File: src/rtl/tt_um_4bit_cpu_with_fsm_core.sv
// 4-bit accumulator CPU sequenced by a five-state FSM (IDLE, FETCH, EXEC, WB, DONE).
// Latency: A/C are written on the 4th edge of an instruction, counting the IDLE edge that samples go.
// Backpressure: ena=0 freezes FSM and all data state; a held go runs exactly one instruction.
//
// Ports:
//   clk      sole clock, rising edge
//   rst_n    asynchronous reset, active HIGH despite the name
//   ena      global enable; 0 holds FSM, accumulator, carry and latches
//   ui_in    [3:0] operand B, [7:4] unused
//   uio_in   [3:0] opcode, [4] go strobe, [7:5] unused
//   uo_out   [6:0] seven-segment of accumulator (a=bit0..g=bit6), [7] carry flag
//   uio_out  constant 0x00
//   uio_oe   constant 0x00 (all uio pins are inputs)
//
// Build option: define SEG_COMMON_ANODE_EN to invert uo_out[6:0] for
// common-anode displays; uo_out[7] (carry) is never inverted.

module tt_um_4bit_cpu_with_fsm_core (
    input  logic       clk,
    input  logic       rst_n,
    input  logic       ena,
    input  logic [7:0] ui_in,
    input  logic [7:0] uio_in,
    output logic [7:0] uo_out,
    output logic [7:0] uio_out,
    output logic [7:0] uio_oe
);

    typedef enum logic [2:0] {
        S_IDLE  = 3'd0,
        S_FETCH = 3'd1,
        S_EXEC  = 3'd2,
        S_WB    = 3'd3,
        S_DONE  = 3'd4
    } state_t;

    state_t     state, state_nxt;
    logic       go;
    logic       latch_en, exec_en, wb_en;
    logic [3:0] op_q, b_q;
    logic [3:0] res_q, acc;
    logic       car_q, carry;
    logic [3:0] res_c;
    logic       car_c;
    logic [4:0] wide;
    logic [6:0] seg;
    logic       unused_bits;

    assign go          = uio_in[4];
    assign unused_bits = ^{ui_in[7:4], uio_in[7:5]};

    // State register
    always_ff @(posedge clk or posedge rst_n) begin
        if (rst_n) begin
            state <= S_IDLE;
        end else if (ena) begin
            state <= state_nxt;
        end
    end

    // Next-state logic
    always_comb begin
        state_nxt = state;
        case (state)
            S_IDLE:  if (go) state_nxt = S_FETCH;
            S_FETCH: state_nxt = S_EXEC;
            S_EXEC:  state_nxt = S_WB;
            S_WB:    state_nxt = S_DONE;
            S_DONE:  if (!go) state_nxt = S_IDLE;
            default: state_nxt = S_IDLE;
        endcase
    end

    // Output (control strobe) logic; ena gates every strobe so a stall holds data too
    always_comb begin
        latch_en = 1'b0;
        exec_en  = 1'b0;
        wb_en    = 1'b0;
        case (state)
            S_FETCH: latch_en = ena;
            S_EXEC:  exec_en  = ena;
            S_WB:    wb_en    = ena;
            default: ;
        endcase
    end

    // ALU works only from latched opcode/operand, so pins may change after FETCH
    always_comb begin
        res_c = acc;
        car_c = carry;
        wide  = 5'd0;
        case (op_q)
            4'h1: begin res_c = b_q; car_c = 1'b0; end
            4'h2: begin
                wide  = {1'b0, acc} + {1'b0, b_q};
                res_c = wide[3:0];
                car_c = wide[4];
            end
            4'h3: begin
                // bit 4 of the 5-bit difference is the borrow (A < B)
                wide  = {1'b0, acc} - {1'b0, b_q};
                res_c = wide[3:0];
                car_c = wide[4];
            end
            4'h4: begin res_c = acc & b_q; car_c = 1'b0; end
            4'h5: begin res_c = acc | b_q; car_c = 1'b0; end
            4'h6: begin res_c = acc ^ b_q; car_c = 1'b0; end
            4'h7: begin res_c = ~acc;      car_c = 1'b0; end
            4'h8: begin res_c = {acc[2:0], 1'b0}; car_c = acc[3]; end
            4'h9: begin res_c = {1'b0, acc[3:1]}; car_c = acc[0]; end
            4'hA: begin res_c = acc + 4'd1; car_c = (acc == 4'hF); end
            4'hB: begin res_c = acc - 4'd1; car_c = (acc == 4'h0); end
            4'hC: begin res_c = 4'h0;       car_c = 1'b0; end
            default: ;  // 0 and D-F: NOP
        endcase
    end

    // Datapath registers
    always_ff @(posedge clk or posedge rst_n) begin
        if (rst_n) begin
            op_q  <= 4'h0;
            b_q   <= 4'h0;
            res_q <= 4'h0;
            car_q <= 1'b0;
            acc   <= 4'h0;
            carry <= 1'b0;
        end else begin
            if (latch_en) begin
                op_q <= uio_in[3:0];
                b_q  <= ui_in[3:0];
            end
            if (exec_en) begin
                res_q <= res_c;
                car_q <= car_c;
            end
            if (wb_en) begin
                acc   <= res_q;
                carry <= car_q;
            end
        end
    end

    // Hex seven-segment decode, common-cathode polarity
    always_comb begin
        seg = 7'h00;
        case (acc)
            4'h0: seg = 7'h3F;
            4'h1: seg = 7'h06;
            4'h2: seg = 7'h5B;
            4'h3: seg = 7'h4F;
            4'h4: seg = 7'h66;
            4'h5: seg = 7'h6D;
            4'h6: seg = 7'h7D;
            4'h7: seg = 7'h07;
            4'h8: seg = 7'h7F;
            4'h9: seg = 7'h6F;
            4'hA: seg = 7'h77;
            4'hB: seg = 7'h7C;
            4'hC: seg = 7'h39;
            4'hD: seg = 7'h5E;
            4'hE: seg = 7'h79;
            4'hF: seg = 7'h71;
            default: seg = 7'h00;
        endcase
    end

`ifdef SEG_COMMON_ANODE_EN
    assign uo_out = {carry, ~seg};
`else
    assign uo_out = {carry, seg};
`endif

    assign uio_out = 8'h00;
    assign uio_oe  = 8'h00;

endmodule

File: config.mk
export PLATFORM = asap7
export DESIGN_NAME = tt_um_4bit_cpu_with_fsm_core
export DESIGN_NICKNAME = d
export VERILOG_FILES = /design/src/rtl/tt_um_4bit_cpu_with_fsm_core.sv
export SDC_FILE = /design/constraint.sdc
export NUM_CORES = 1
export LEC_CHECK = 0
export BUFFER_PORTS_ARGS = -buffer_cell BUFx2_ASAP7_75t_R
export CORE_MARGIN = 1.2
export CORE_UTILIZATION = 52
export CORNER = TC
export DETAILED_ROUTE_END_ITERATION = 8
export PLACE_DENSITY = 0.84
export SETUP_SLACK_MARGIN = 10.0
export SYNTH_ARGS = -nofsm -noshare
export SYNTH_HDL_FRONTEND = slang
export SYNTH_SLANG_ARGS = --single-unit
File: constraint.sdc
# times in ps, capacitances in fF
create_clock -name clk -period 290 [get_ports clk]
set_input_delay 29 -clock clk [delete_from_list [all_inputs] [get_ports clk]]
set_output_delay 29 -clock clk [all_outputs]
set_load 2 [all_outputs]
## Word-level counts from Yosys, hierarchy flattened

Memories as Yosys holds them, arrays and structs flattened.
Index checks and enable logic that the tools add are counted.

- Bits in registers: 21
- Memory bits (read-only): 112
- Input port bits: 19
- Output and inout bits: 24
- Memories kept: 1

- Add/subtract/negate cells: 4
- Equality and inequality tests: 19
- Mux-type cells: 8
- Bitwise operators: 4
- Reductions and logical operators: 4

Memory list:

| name | depth | width | read ports | clocked after Yosys merged registers in | write ports | RTL line | RTL |
|---|---|---|---|---|---|---|---|
| (no name shown) | 16 | 7 | 1 | 0 | 0 | 146 | `case (acc)` |

Operator list:

| operator | number |
|---|---|
| $pmux 4 s12 | 1 |
| $eq 4x4->1 const B | 6 |
| $eq 4x3->1 const B | 4 |
| $pmux 3 s5 | 1 |
| $eq 4x2->1 const B | 2 |
| $pmux 1 s7 | 1 |
| $eq 3x2->1 const B | 2 |
| $mux 3 | 2 |
| $reduce_or 6->1 | 1 |
| $add 4x4->5 | 1 |
| $sub 4x4->5 | 1 |
| $add 4x1->4 const B | 1 |
| $and 4x4->4 | 1 |
| $eq 4x1->1 const B | 1 |
| $logic_not 4->1 | 1 |
| $ne 2x2->1 const B | 2 |
| $not 4->4 | 1 |
| $or 4x4->4 | 1 |
| $sub 4x1->4 const B | 1 |
| $xor 4x4->4 | 1 |
| $eq 3x1->1 const B | 1 |
| $eq 3x3->1 const B | 1 |
| $logic_not 3->1 | 1 |
| $mux 1 | 3 |
| $reduce_and 3->1 | 1 |

## Logic depth before layout (Yosys ltp)

Gate-level depths: netlist of run 1.

- Depth in word-level cells: 3
- Gate-level depth with buffers: 8
- Gate-level depth less buffers: 7

## Worst setup path before layout of run 1

No wires, ideal clock.

- Path type: register to register
- From: register b_q[1]
- To: register res_q[3]
- Data arrival time: 277.6 ps
- Data required time: 262.0 ps
- Path slack: -15.6 ps
- Stages on the path, launching flop included: 7
- Buffers on the path: 0
- Period minus slack after synthesis: 305.6 ps
- Cell sequence: DFFASRHQNx1 > OA211x2 > OR3x1 > XNOR2x1 > OA211x2 > OA211x2 > OAI22x1

- Longest elaborated chain between the ends: 2
- Elaborated cells on any way between the ends: 3
- Classes of those cells: add/sub: 2; mux: 1

Ends and longest elaborated chain:

| what | RTL line | RTL |
|---|---|---|
| from (decl) | 40 | `logic [3:0] op_q, b_q;` |
| from (signal assigned) | 130 | `b_q <= ui_in[3:0];` |
| $sub 4x4->5 or $add 4x4->5 (tied branches) | 101, 95 |  |
| $pmux 4 s12 (*) | 92 | `case (op_q)` |
| to (signal assigned) | 133 | `res_q <= res_c;` |
| to (decl) | 41 | `logic [3:0] res_q, acc;` |

Every way passes the cells marked *; elsewhere a longest branch is shown, timed or not.
A chain may end at the register's enable or synchronous reset.

## Final worst setup path of run 1

- From: register acc[1]
- To: register res_q[3]

- Longest elaborated chain between the ends: 2
- Elaborated cells on any way between the ends: 5
- Classes of those cells: add/sub: 4; mux: 1

Ends and longest elaborated chain:

| what | RTL line | RTL |
|---|---|---|
| from (decl) | 41 |  |
| from (signal assigned) | 137 | `acc <= res_q;` |
| $sub 4x1->4, or another cell as far along | 112 | `4'hB: begin res_c = acc - 4'd1; car_c = (acc == 4'h0); end` |
| $pmux 4 s12 (*) | 92 |  |

Marks and branches as above.

==> impl_results.md, run 1 <==
* Antenna-violating nets left at 0
* Half-perimeter wire length after placement at 521 µm
* Post-route worst hold slack at 8.09 ps
* CTS sink cnt at 21
* Family with the most delay on the worst path: compound AO/OA/AOI/OAI gates
* Worst reg-to-reg path cell count at 8
* Final worst path period need at 310 ps
* Launch point of the worst reg-to-reg path: acc[1]
* Top FF cell, synth: DFFASRHQNx1_ASAP7_75t_R
* Proportion of layout cells with a drive suffix above 1 at 45.8%
* Critical path type: reg -> reg
* Worst slew margin relative to its limit at 43.3%
* Run status: complete, but fails checks
* Endpoint of the lowest-slack register-to-register path: res_q[3]
* Vias/cell at 6.68
* Library cells used by synthesis at 38
* Starting DRT DRC Count at 109
* Setup slack after placement at -4.44 ps
* Wire length of the first global-routing pass at 1150 µm
* FF-to-FF setup slack at -20 ps
* Worst-case vdd ir drop at 0.00625 V
* Cell at the root of the clock tree: BUFx2_ASAP7_75t_R
* Number of cells on the critical path at 8
* Slew at the pin with the worst max-slew slack at 181 ps
* Final Net Count at 372
* Die width at 10.1 µm
* Detailed-routing iteration count for the pre-antenna-repair pass at 2
* Post-synthesis area per instance at 0.119 µm²
* Count of port buffers added during placement at 19
* Share of synthesized registers carrying an async set or reset at 100%
* Endpoint of the worst setup timing path: res_q[3]
* Max Fclk at 3220 MHz
* Pin count of the biggest net entering global routing at 22
* H-Tree Level Count at 1
* Classification of the worst-slack hold path: in -> reg
* Worst endpoint data arrival time at 342 ps
* Layout area overhead at 31.9%
* Worst-Skew Late Latency at 51 ps
* Final worst slack at -20.3 ps
* Total of warnings raised by yosys at 1
* Area of the core region at 55.5 µm²
* CTS tree: done
* Register clock-pin slew on the reported worst setup and hold paths at 43 ps
* #FFs+latches synth at 21
* Final Hold Fails at 0
* Number of setup violations in the final report at 9
* Post-synthesis instance total at 260
* WP data required at 322 ps
* Antenna Diode Count at 0
* Slowest-stage cell, CP: DFFASRHQNx1_ASAP7_75t_R
* Layout Cell Area excl Fill at 40.7 µm²
* Critical Path Source: acc[1]
* Boundary pin count at 43
* Crit share post-route at 107%
* Failing checks: negative setup slack
* Number of core rows at 27
* Cell area after technology mapping at 30.9 µm²
* Initial cell density of the core at 55.6%
* Unrepaired setup endpoints after global routing: true
* Post-DR wirelength/cell at 1.80 µm
* Cell area after placement at 36.5 µm²
* Power density relative to cell area at 29400 mW/mm²
* Weighted congestion at the end of routability-driven global placement at 0.544
* Die Y-Extent at 10.1 µm
* Number of vias in the routed layout at 2691
* Leakage Power at 32.6 nW
* GRT Total Usage at 8.82%
* Biggest fanout along the worst timing path at 5
* Crit-path max cell delay at 84 ps
* Aggregate global routing overflow at 0
* Cell Chain, Critical Path: BUFx6f, BUFx6f, AND3x1, AND4x1, OAI21x1, OA211x2, OA211x2, OAI22x1
* Crit path buf inv count at 2
* Type of element launching the critical path: register
* Die Footprint at 102 µm²
* Sum Neg Setup Slack at -94.3 ps
* Overall power at 0.00120 W
* Share of synthesized area occupied by flip-flops and latches at 25.8%
* Count of maximum capacitance violations at 0
* Pins over their slew limit at 0
* Worst Clk Skew at 5.39 ps
* Routed WL at 727 µm
* Buffer levels on the longest clock path at 2
* Via count of the first global-routing pass at 2457
* Sort of element at the end of the critical path: register
* Inserted Clock Buffers at 3
* Post-route DRC violation count at 0
## metrics by stage
step	utilization, %	std cells
after detailed placement	65.8	372
after floorplan	-	295
final	73.4	403
after CTS	71.7	397
after global routing	73.4	403
after global placement	65.8	372
## synth_stat cells (7+ instances only)
master,instances,area [µm²]
BUFx2_ASAP7_75t_R,32,2.33
NAND2x1_ASAP7_75t_R,27,2.36
DFFASRHQNx1_ASAP7_75t_R,21,7.96
INVx1_ASAP7_75t_R,21,0.919
OA21x2_ASAP7_75t_R,20,2.04
AO21x1_ASAP7_75t_R,18,1.57
OR3x1_ASAP7_75t_R,13,1.14
AND3x1_ASAP7_75t_R,12,1.05
AND2x2_ASAP7_75t_R,10,0.875
NOR2x1_ASAP7_75t_R,10,0.875
OA211x2_ASAP7_75t_R,10,1.17
AND4x1_ASAP7_75t_R,7,0.714
XNOR2x2_ASAP7_75t_R,7,1.12
## cells in the final DEF (no fill, tap or decap), types with 16 or more instances in the layout
master / instances
BUFx3_ASAP7_75t_R: 45
NAND2x1_ASAP7_75t_R: 27
BUFx2_ASAP7_75t_R: 24
DFFASRHQNx1_ASAP7_75t_R: 21
TIEHIx1_ASAP7_75t_R: 21
OA21x2_ASAP7_75t_R: 20
BUFx6f_ASAP7_75t_R: 20
INVx1_ASAP7_75t_R: 18
AO21x1_ASAP7_75t_R: 18
TIELOx1_ASAP7_75t_R: 16
## sequential cells by signal (all words and copies together) (netlist names)
signal	cells
acc	4
car_q	1
b_q	4
res_q	4
state	3
op_q	4
carry	1
## area by class of cell
class                           instances  area, µm²
Multi-Input combinational cell        178       19.3
Fill cell                             298       14.8
Timing Repair Buffer                   88       8.91
Sequential cell                        21       7.96
Tie cell                               37       1.62
Tap cell                               54       1.57
Inverter                               21       1.04
Clock buffer                            3      0.219
Clock inverter                          1     0.0875
## power breakdown
| part | internal, W | switching, W |
|---|---|---|
| clock network | 0.0000125 | 0.0000307 |
| registers | 0.000147 | 0.0000409 |
| logic | 0.000542 | 0.000424 |
## how the worst min path moves through the flow
stage                     endpoint       from  cells after the start
final                       b_q[0]   ui_in[0]                      3
after global routing        b_q[0]   ui_in[0]                      3
after CTS                   b_q[0]   ui_in[0]                      3
after detailed placement    b_q[0]   ui_in[0]                      2
after global placement     op_q[3]  uio_in[3]                      2
after floorplan           state[0]        ena                      1
## per-layer routing
metal  track usage, %  vias to the layer above  wire length [µm]
M4               2.38                       20                84
M7                  0                        -                 0
M3               19.8                      196               384
M6                  0                        0                 0
M1                  -                     1021                 -
M2               18.7                     1454               243
M5               1.42                        0                16
## cell families (layout without fill, tap and decap cells)
kind of cell               count (synthesis)  in the layout  share of synthesized area, %
xor gates and xnor gates                   9              9                          4.72
and+or+nand+nor                           91             91                          26.8
DFF                                       21             21                          25.8
buffers and inverters                     59            113                          12.4
AOI/OAI and AO/OA                         71             71                          26.3
adders and majority gates                  7              7                          3.68
other                                      2             37                         0.283
## worst reg2reg max path: stages, from the launching register on
cell and delay (ps):
DFFASRHQNx1_ASAP7_75t_R 84, BUFx6f_ASAP7_75t_R 29, BUFx6f_ASAP7_75t_R 18, AND3x1_ASAP7_75t_R 26, AND4x1_ASAP7_75t_R 34, OAI21x1_ASAP7_75t_R 11, OA211x2_ASAP7_75t_R 35, OA211x2_ASAP7_75t_R 38
OAI22x1_ASAP7_75t_R 15
## timing repair
item,in CTS,in global routing
endpoints found under the hold margin,9,0
resized for setup,29,11
setup endpoints to repair,11,11
setup buffers,12,6
hold buffers,9,0
pin swaps,7,8
cloned,0,0
No activity file was read; power rests on OpenSTA's default activity.
==> run 2, diff against run 1 <==
- SKIP_CTS_REPAIR_TIMING: unset -> 1
==> run 2 against run 1 <==
The flow still finishes with violations (negative setup slack). Sequential cell count unchanged. Via count shrank 1.4%. Final cell count shrank 0.99%. Routed wire length down 4.0%. Sequential power barely moved. Utilization fell by 1.6 points. Largest cell class unchanged. Clock power up 2%. Count of clock-buffer cells in the layout unchanged. Sequential share of layout area is 0.43 points higher. Critical path type is now reg -> out.
==> impl_results.md, run 2 (synthesized netlist as in run 1, its figures left out) <==
* Failing checks: negative setup slack
* Number of cells on the critical path at 6 (-2)
* Int Pwr at 0.000673 W (-3.9%)
* Count of port buffers added during placement at 19 (unchanged)
* Count of maximum capacitance violations at 0 (unchanged)
* CTS sink cnt at 21 (unchanged)
* Vias/cell at 6.65 (-0.39%)
* Die width at 10.1 µm (unchanged)
* Part of the total power dissipated in sequential elements at 16.2% (+0.5 points)
* Slowest-stage cell, CP: DFFASRHQNx1_ASAP7_75t_R
* Most common cell after layout, fill and taps aside: BUFx3_ASAP7_75t_R
* Number of setup violations in the final report at 9 (unchanged)
* Buffer levels on the longest clock path at 2 (unchanged)
* Routed WL at 698 µm (-4.0%)
* Worst endpoint data arrival time at 283 ps (-59 ps)
* Slew at the pin with the worst max-slew slack at 180 ps (-1.66 ps)
* Final Net Count at 368 (-1.1%)
* Classification of the worst-slack hold path: in -> reg
* Clock network fraction of design power at 3.8% (+0.2 points)
* Crit path buf inv count at 3 (+1)
* Starting DRT DRC Count at 103 (-5.5%)
* GRT Total Usage at 8.04% (-0.79 points)
* Antenna-violating nets left at 0 (unchanged)
* Post-route DRC violation count at 0 (unchanged)
* Aggregate global routing overflow at 0 (unchanged)
* Commonest cells after routing, fill and taps aside: 44 x BUFx3_ASAP7_75t_R, 27 x NAND2x1_ASAP7_75t_R, 26 x BUFx2_ASAP7_75t_R
* Biggest fanout along the worst timing path at 7 (+2)
* Crit-path max cell delay at 86 ps (+2 ps)
* Endpoint of the lowest-slack register-to-register path: res_q[3]
* Proportion of layout cells with a drive suffix above 1 at 44.6% (-1.2 points)
* Family with the most delay on the worst path: flip-flops
* Power density relative to cell area at 29000 mW/mm² (-1.1%)
* Antenna Diode Count at 0 (unchanged)
* H-Tree Level Count at 1 (unchanged)
* Worst reg-to-reg path cell count at 8 (unchanged)
* Wire length of the first global-routing pass at 1060 µm (-8.0%)
* Worst-case vdd ir drop at 0.00613 V (-1.9%)
* Weighted congestion at the end of routability-driven global placement at 0.544 (unchanged)
* Crit share post-route at 108% (+0.58 points)
* Number of vias in the routed layout at 2654 (-1.4%)
* Run status: complete, but fails checks
* Post-DR wirelength/cell at 1.75 µm (-3.0%)
* CTS tree: done
* WP data required at 261 ps (-60 ps)
* Final worst slack at -22.0 ps (-1.70 ps)
* Unrepaired setup endpoints after global routing: true
* Worst-Skew Late Latency at 52 ps (about the same)
* Launch point of the worst reg-to-reg path: acc[2]
* Area of the core region at 55.5 µm² (unchanged)
* Layout Cells excl Fill at 399 (-0.99%)
* Register clock-pin slew on the reported worst setup and hold paths at 44 ps (about the same)
* Placed Cells at 372 (unchanged)
* Die Y-Extent at 10.1 µm (unchanged)
* Initial cell density of the core at 55.6% (unchanged)
* Cell at the root of the clock tree: BUFx2_ASAP7_75t_R
* Portion of total power attributed to combinational logic at 80.0% (-0.7 points)
* Setup slack after placement at -4.44 ps (unchanged)
* Detailed-routing iteration count for the pre-antenna-repair pass at 4 (+2)
* Half-perimeter wire length after placement at 521 µm (unchanged)
* Max Fclk at 3210 MHz (-0.54%)
* Inserted Clock Buffers at 3 (unchanged)
* FF-to-FF setup slack at -22 ps (-2 ps)
* Number of core rows at 27 (unchanged)
* Start point of the worst hold path: ui_in[0]
* Sort of element at the end of the critical path: output pin
* Type of element launching the critical path: register
* Endpoint of the worst setup timing path: uo_out[3]
* Leakage Power at 31.4 nW (-3.8%)
* Cell Chain, Critical Path: BUFx6f, BUFx12f, OR3x1, AND3x1, AO21x1, BUFx3
* Pin count of the biggest net entering global routing at 22 (unchanged)
* Die Footprint at 102 µm² (unchanged)
* Via count of the first global-routing pass at 2355 (-4.2%)
* Final worst path period need at 312 ps (+1.70 ps)
* Worst Clk Skew at 5.00 ps (-0.387 ps)
* Worst slew margin relative to its limit at 43.8% (+0.52 points)
* Critical Path Source: acc[1]
* Pins over their slew limit at 0 (unchanged)
* Layout area overhead at 29.0%
* P_sw at 0.000483 W (-2.4%)
* Final Hold Fails at 0 (unchanged)
* Boundary pin count at 43 (unchanged)
* Critical path type: reg -> out
* Net switching fraction of the power at 41.8% (+0.38 points)
[run 2: changes by cell type in the layout (fill, tap and decap cells not counted), sizes merged]
cell	previous run	this run
BUF	91	87
[run 2: cell type report]
class,count,area (µm²)
multi-input combinational,178,19.1
fill,293,15.7
timing repair buffer,84,8.24
sequential,21,7.96
tie,37,1.62
tap,54,1.57
inverter,21,1.01
clock buffer,3,0.219
clock inverter,1,0.0875
[run 2: worst min-delay path by stage]
stage,endpoint,depth (start not counted)
final,b_q[0],3
after global routing,b_q[0],3
after CTS,b_q[0],2
after detailed placement,b_q[0],2
after global placement,op_q[3],2
after floorplan,state[0],1
[run 2: worst reg2reg max path: stages, from the launching register on]
cell                     delay, ps
DFFASRHQNx1_ASAP7_75t_R         69
BUFx6f_ASAP7_75t_R              25
BUFx6f_ASAP7_75t_R              21
OA211x2_ASAP7_75t_R             31
OR3x1_ASAP7_75t_R               39
XNOR2x1_ASAP7_75t_R             25
OA211x2_ASAP7_75t_R             32
OA211x2_ASAP7_75t_R             37
OAI22x1_ASAP7_75t_R             15
[run 2: per-layer routing]
metal / share of wire [%] / track usage (%) / routed length (µm)
M7: 0 / 0 / 0
M6: 0 / 0 / 0
M5: 2.3 / 1.42 / 16
M4: 11 / 2.58 / 77
M3: 54 / 17.5 / 374
M2: 33 / 17.1 / 229
[run 2: metrics by stage]
stage / TNS, ps / hold slack, ps / utilization [%] / power [W] / area (µm²)
final: -130 / 7.49 / 71.8 / 0.00116 / 39.8
after global routing: -211 / 3.94 / 71.8 / 0.00119 / 39.8
after CTS: -265 / -9.80 / 66.3 / 0.00105 / 36.8
after detailed placement: -5.28 / 56.4 / 65.8 / 0.00101 / 36.5
after global placement: -0.590 / 56.1 / 65.8 / 0.000997 / 36.5
after floorplan: -23.9 / 36.9 / - / 0.000843 / 32.7
[run 2: power by group through the flow]
stage | sequential, W | combinational, W | clock [W]
finish | 0.000187 | 0.000925 | 0.0000442
global route | 0.000191 | 0.000956 | 0.0000472
CTS | 0.000186 | 0.000820 | 0.0000441
detailed placement | 0.000190 | 0.000818 | 0
global placement | 0.000188 | 0.000809 | 0
floorplan | 0.000188 | 0.000655 | 0
==> run 3, diff against run 2 <==
- CORE_UTILIZATION: 52 -> 53
- CTS_BUF_LIST: unset -> BUFx8_ASAP7_75t_R
- PLACE_DENSITY: 0.84 -> 0.85
==> run 3 against run 2 <==
The run still ends with negative setup slack unresolved. Sequential cell count unchanged. Final cell count is 2.5% lower. Critical path depth is 2 higher. Via count decreased by 0.64%. Sequential power about the same. Non-clock buffer count shrank 10. First-iteration DRC count increased by 13%. Utilization fell by 0.52 points. Power up 1.8%. Global-route usage hardly changed. Sequential share of layout area grew 0.29 points. Clock power is 52% higher. Highest routed layer unchanged.
==> impl_results.md, run 3 (synthesized netlist as in run 1, its figures left out) <==
* Weighted congestion at the end of routability-driven global placement at 0.515 (-5.4%)
* Die width at 10.0 µm (-0.72%)
* Pins over their slew limit at 0 (unchanged)
* Family with the most delay on the worst path: compound AO/OA/AOI/OAI gates
* Failing checks: negative setup slack
* Crit path buf inv count at 2 (-1)
* Area of the multi-input gates at 19.2 µm² (+0.31%)
* Most common cell after layout, fill and taps aside: BUFx3_ASAP7_75t_R
* Crit share post-route at 104% (-3.8 points)
* Inserted Clock Buffers at 3 (unchanged)
* Initial cell density of the core at 56.0% (+0.40 points)
* Total length of routed M4 wires at 73 µm (-5.2%)
* Sort of element at the end of the critical path: register
* Unrepaired setup endpoints after global routing: true
* Number of setup violations in the final report at 4 (-5)
* Number of core rows at 27 (unchanged)
* Die Footprint at 101 µm² (-1.4%)
* Run status: complete, but fails checks
* Worst-Skew Late Latency at 46 ps (-6 ps)
* Boundary pin count at 43 (unchanged)
* Crit-path max cell delay at 61 ps (-25 ps)
* Starting DRT DRC Count at 116 (+13%)
* Aggregate global routing overflow at 0 (unchanged)
* Power density relative to cell area at 30000 mW/mm² (+3.2%)
* Commonest cells after routing, fill and taps aside: 48 x BUFx3_ASAP7_75t_R, 27 x NAND2x1_ASAP7_75t_R, 21 x DFFASRHQNx1_ASAP7_75t_R, 21 x TIEHIx1_ASAP7_75t_R, 20 x OA21x2_ASAP7_75t_R
* Worst Clk Skew at 2.22 ps (-2.78 ps)
* Register clock-pin slew on the reported worst setup and hold paths at 17 ps (-27 ps)
* Final Net Count at 358 (-2.7%)
* Count of port buffers added during placement at 19 (unchanged)
* Classification of the worst-slack hold path: in -> reg
* M3 Routed Length at 361 µm (-3.5%)
* CTS sink cnt at 21 (unchanged)
* Post-DR wirelength/cell at 1.77 µm (+1.2%)
* Area of the core region at 55.1 µm² (-0.71%)
* Routed WL at 689 µm (-1.3%)
* Biggest fanout along the worst timing path at 6 (-1)
* Antenna Diode Count at 0 (unchanged)
* WP data required at 319 ps (+58 ps)
* Most common cell on crit path: OA211x2_ASAP7_75t_R
* Filler Cell Count at 324 (+11%)
* Final worst path period need at 301 ps (-11.0 ps)
* Leakage Power at 30.8 nW (-1.8%)
* Critical path type: reg -> reg
* Buffer levels on the longest clock path at 2 (unchanged)
* Worst endpoint data arrival time at 330 ps (+47 ps)
* Pin count of the biggest net entering global routing at 22 (unchanged)
* Cell at the root of the clock tree: BUFx8_ASAP7_75t_R
* Via count of the first global-routing pass at 2347 (-0.34%)
* Layout area overhead at 27.2%
* Storage element area at 7.96 µm² (unchanged)
* H-Tree Level Count at 1 (unchanged)
* Proportion of layout cells with a drive suffix above 1 at 43.6% (-1.1 points)
* GRT Total Usage at 7.99% (-0.041 points)
* Slew at the pin with the worst max-slew slack at 176 ps (-3.64 ps)
* Die Y-Extent at 10.0 µm (-0.72%)
* Final worst slack at -10.9 ps (+11.0 ps)
* Count of maximum capacitance violations at 0 (unchanged)
* Overall power at 0.00118 W (+1.8%)
* Worst-case vdd ir drop at 0.00617 V (+0.68%)
* Cell Chain, Critical Path: BUFx6f, BUFx12f, OA211x2, OR3x1, XNOR2x1, OA211x2, OA211x2, OAI22x1
* Type of element launching the critical path: register
* CTS tree: done
* Post-route worst hold slack at 5.79 ps (-1.70 ps)
* Slowest-stage cell, CP: DFFASRHQNx1_ASAP7_75t_R
* Number of vias in the routed layout at 2637 (-0.64%)
* Final Hold Fails at 0 (unchanged)
* Detailed-routing iteration count for the pre-antenna-repair pass at 3 (-1)
* Antenna-violating nets left at 0 (unchanged)
* Wire length of the first global-routing pass at 1050 µm (-0.38%)
* Max Fclk at 3320 MHz (+3.7%)
* Vias/cell at 6.78 (+1.9%)
* Half-perimeter wire length after placement at 518 µm (-0.60%)
* Worst slew margin relative to its limit at 45.0% (+1.1 points)
* Post-route DRC violation count at 0 (unchanged)
* Routed length on M2 at 232 µm (+1.3%)
[run 3: area by class of cell]
type                       count  area share (%)
clock inverter                 1           0.223
clock buffer                   3            1.34
timing repair buffer          74            18.5
tap                           54            4.01
sequential                    21            20.3
tie                           37            4.12
multi-input combinational    178            48.9
inverter                      21            2.64
[run 3: final timing paths]
path / from / end / slack, ps / cells after the start
setup / recovery: acc[2] / res_q[3] / -11 / 8
max in group asynchronous: rst_n / op_q[3] / 236 / 2
setup reg to reg: acc[2] / res_q[3] / -11 / 8
hold reg to reg: res_q[3] / res_q[3] / 59 / 1
hold / removal: ui_in[1] / b_q[1] / 6 / 2
min in group asynchronous: rst_n / state[0] / 23 / 2
[run 3: routing by layer]
layer / share of wire, % / global-route usage (%)
M7: 0 / 0
M6: 0 / 0
M5: 3.0 / 2.11
M4: 11 / 2.56
M3: 52 / 16.8
M2: 34 / 17.1
[run 3: where the power goes]
part / internal [W] / total (W) / switching, W
clock network: 0.0000370 / 0.0000670 / 0.0000300
logic: 0.000507 / 0.000921 / 0.000413
registers: 0.000148 / 0.000190 / 0.0000420
total: 0.000692 / 0.00118 / 0.000485
[run 3: per-stage QoR]
| stage | TNS (ps) | instances | setup slack [ps] | cell area, µm² | utilization, % |
|---|---|---|---|---|---|
| floorplan | -23.9 | 295 | -14.4 | 32.7 | - |
| global placement | -2.00 | 369 | -2.00 | 36.2 | 65.7 |
| detailed placement | -8.07 | 369 | -5.17 | 36.2 | 65.7 |
| CTS | -144 | 373 | -35.7 | 36.8 | 66.8 |
| global route | -60.5 | 389 | -17.2 | 39.3 | 71.3 |
| finish | -25.2 | 389 | -10.9 | 39.3 | 71.3 |
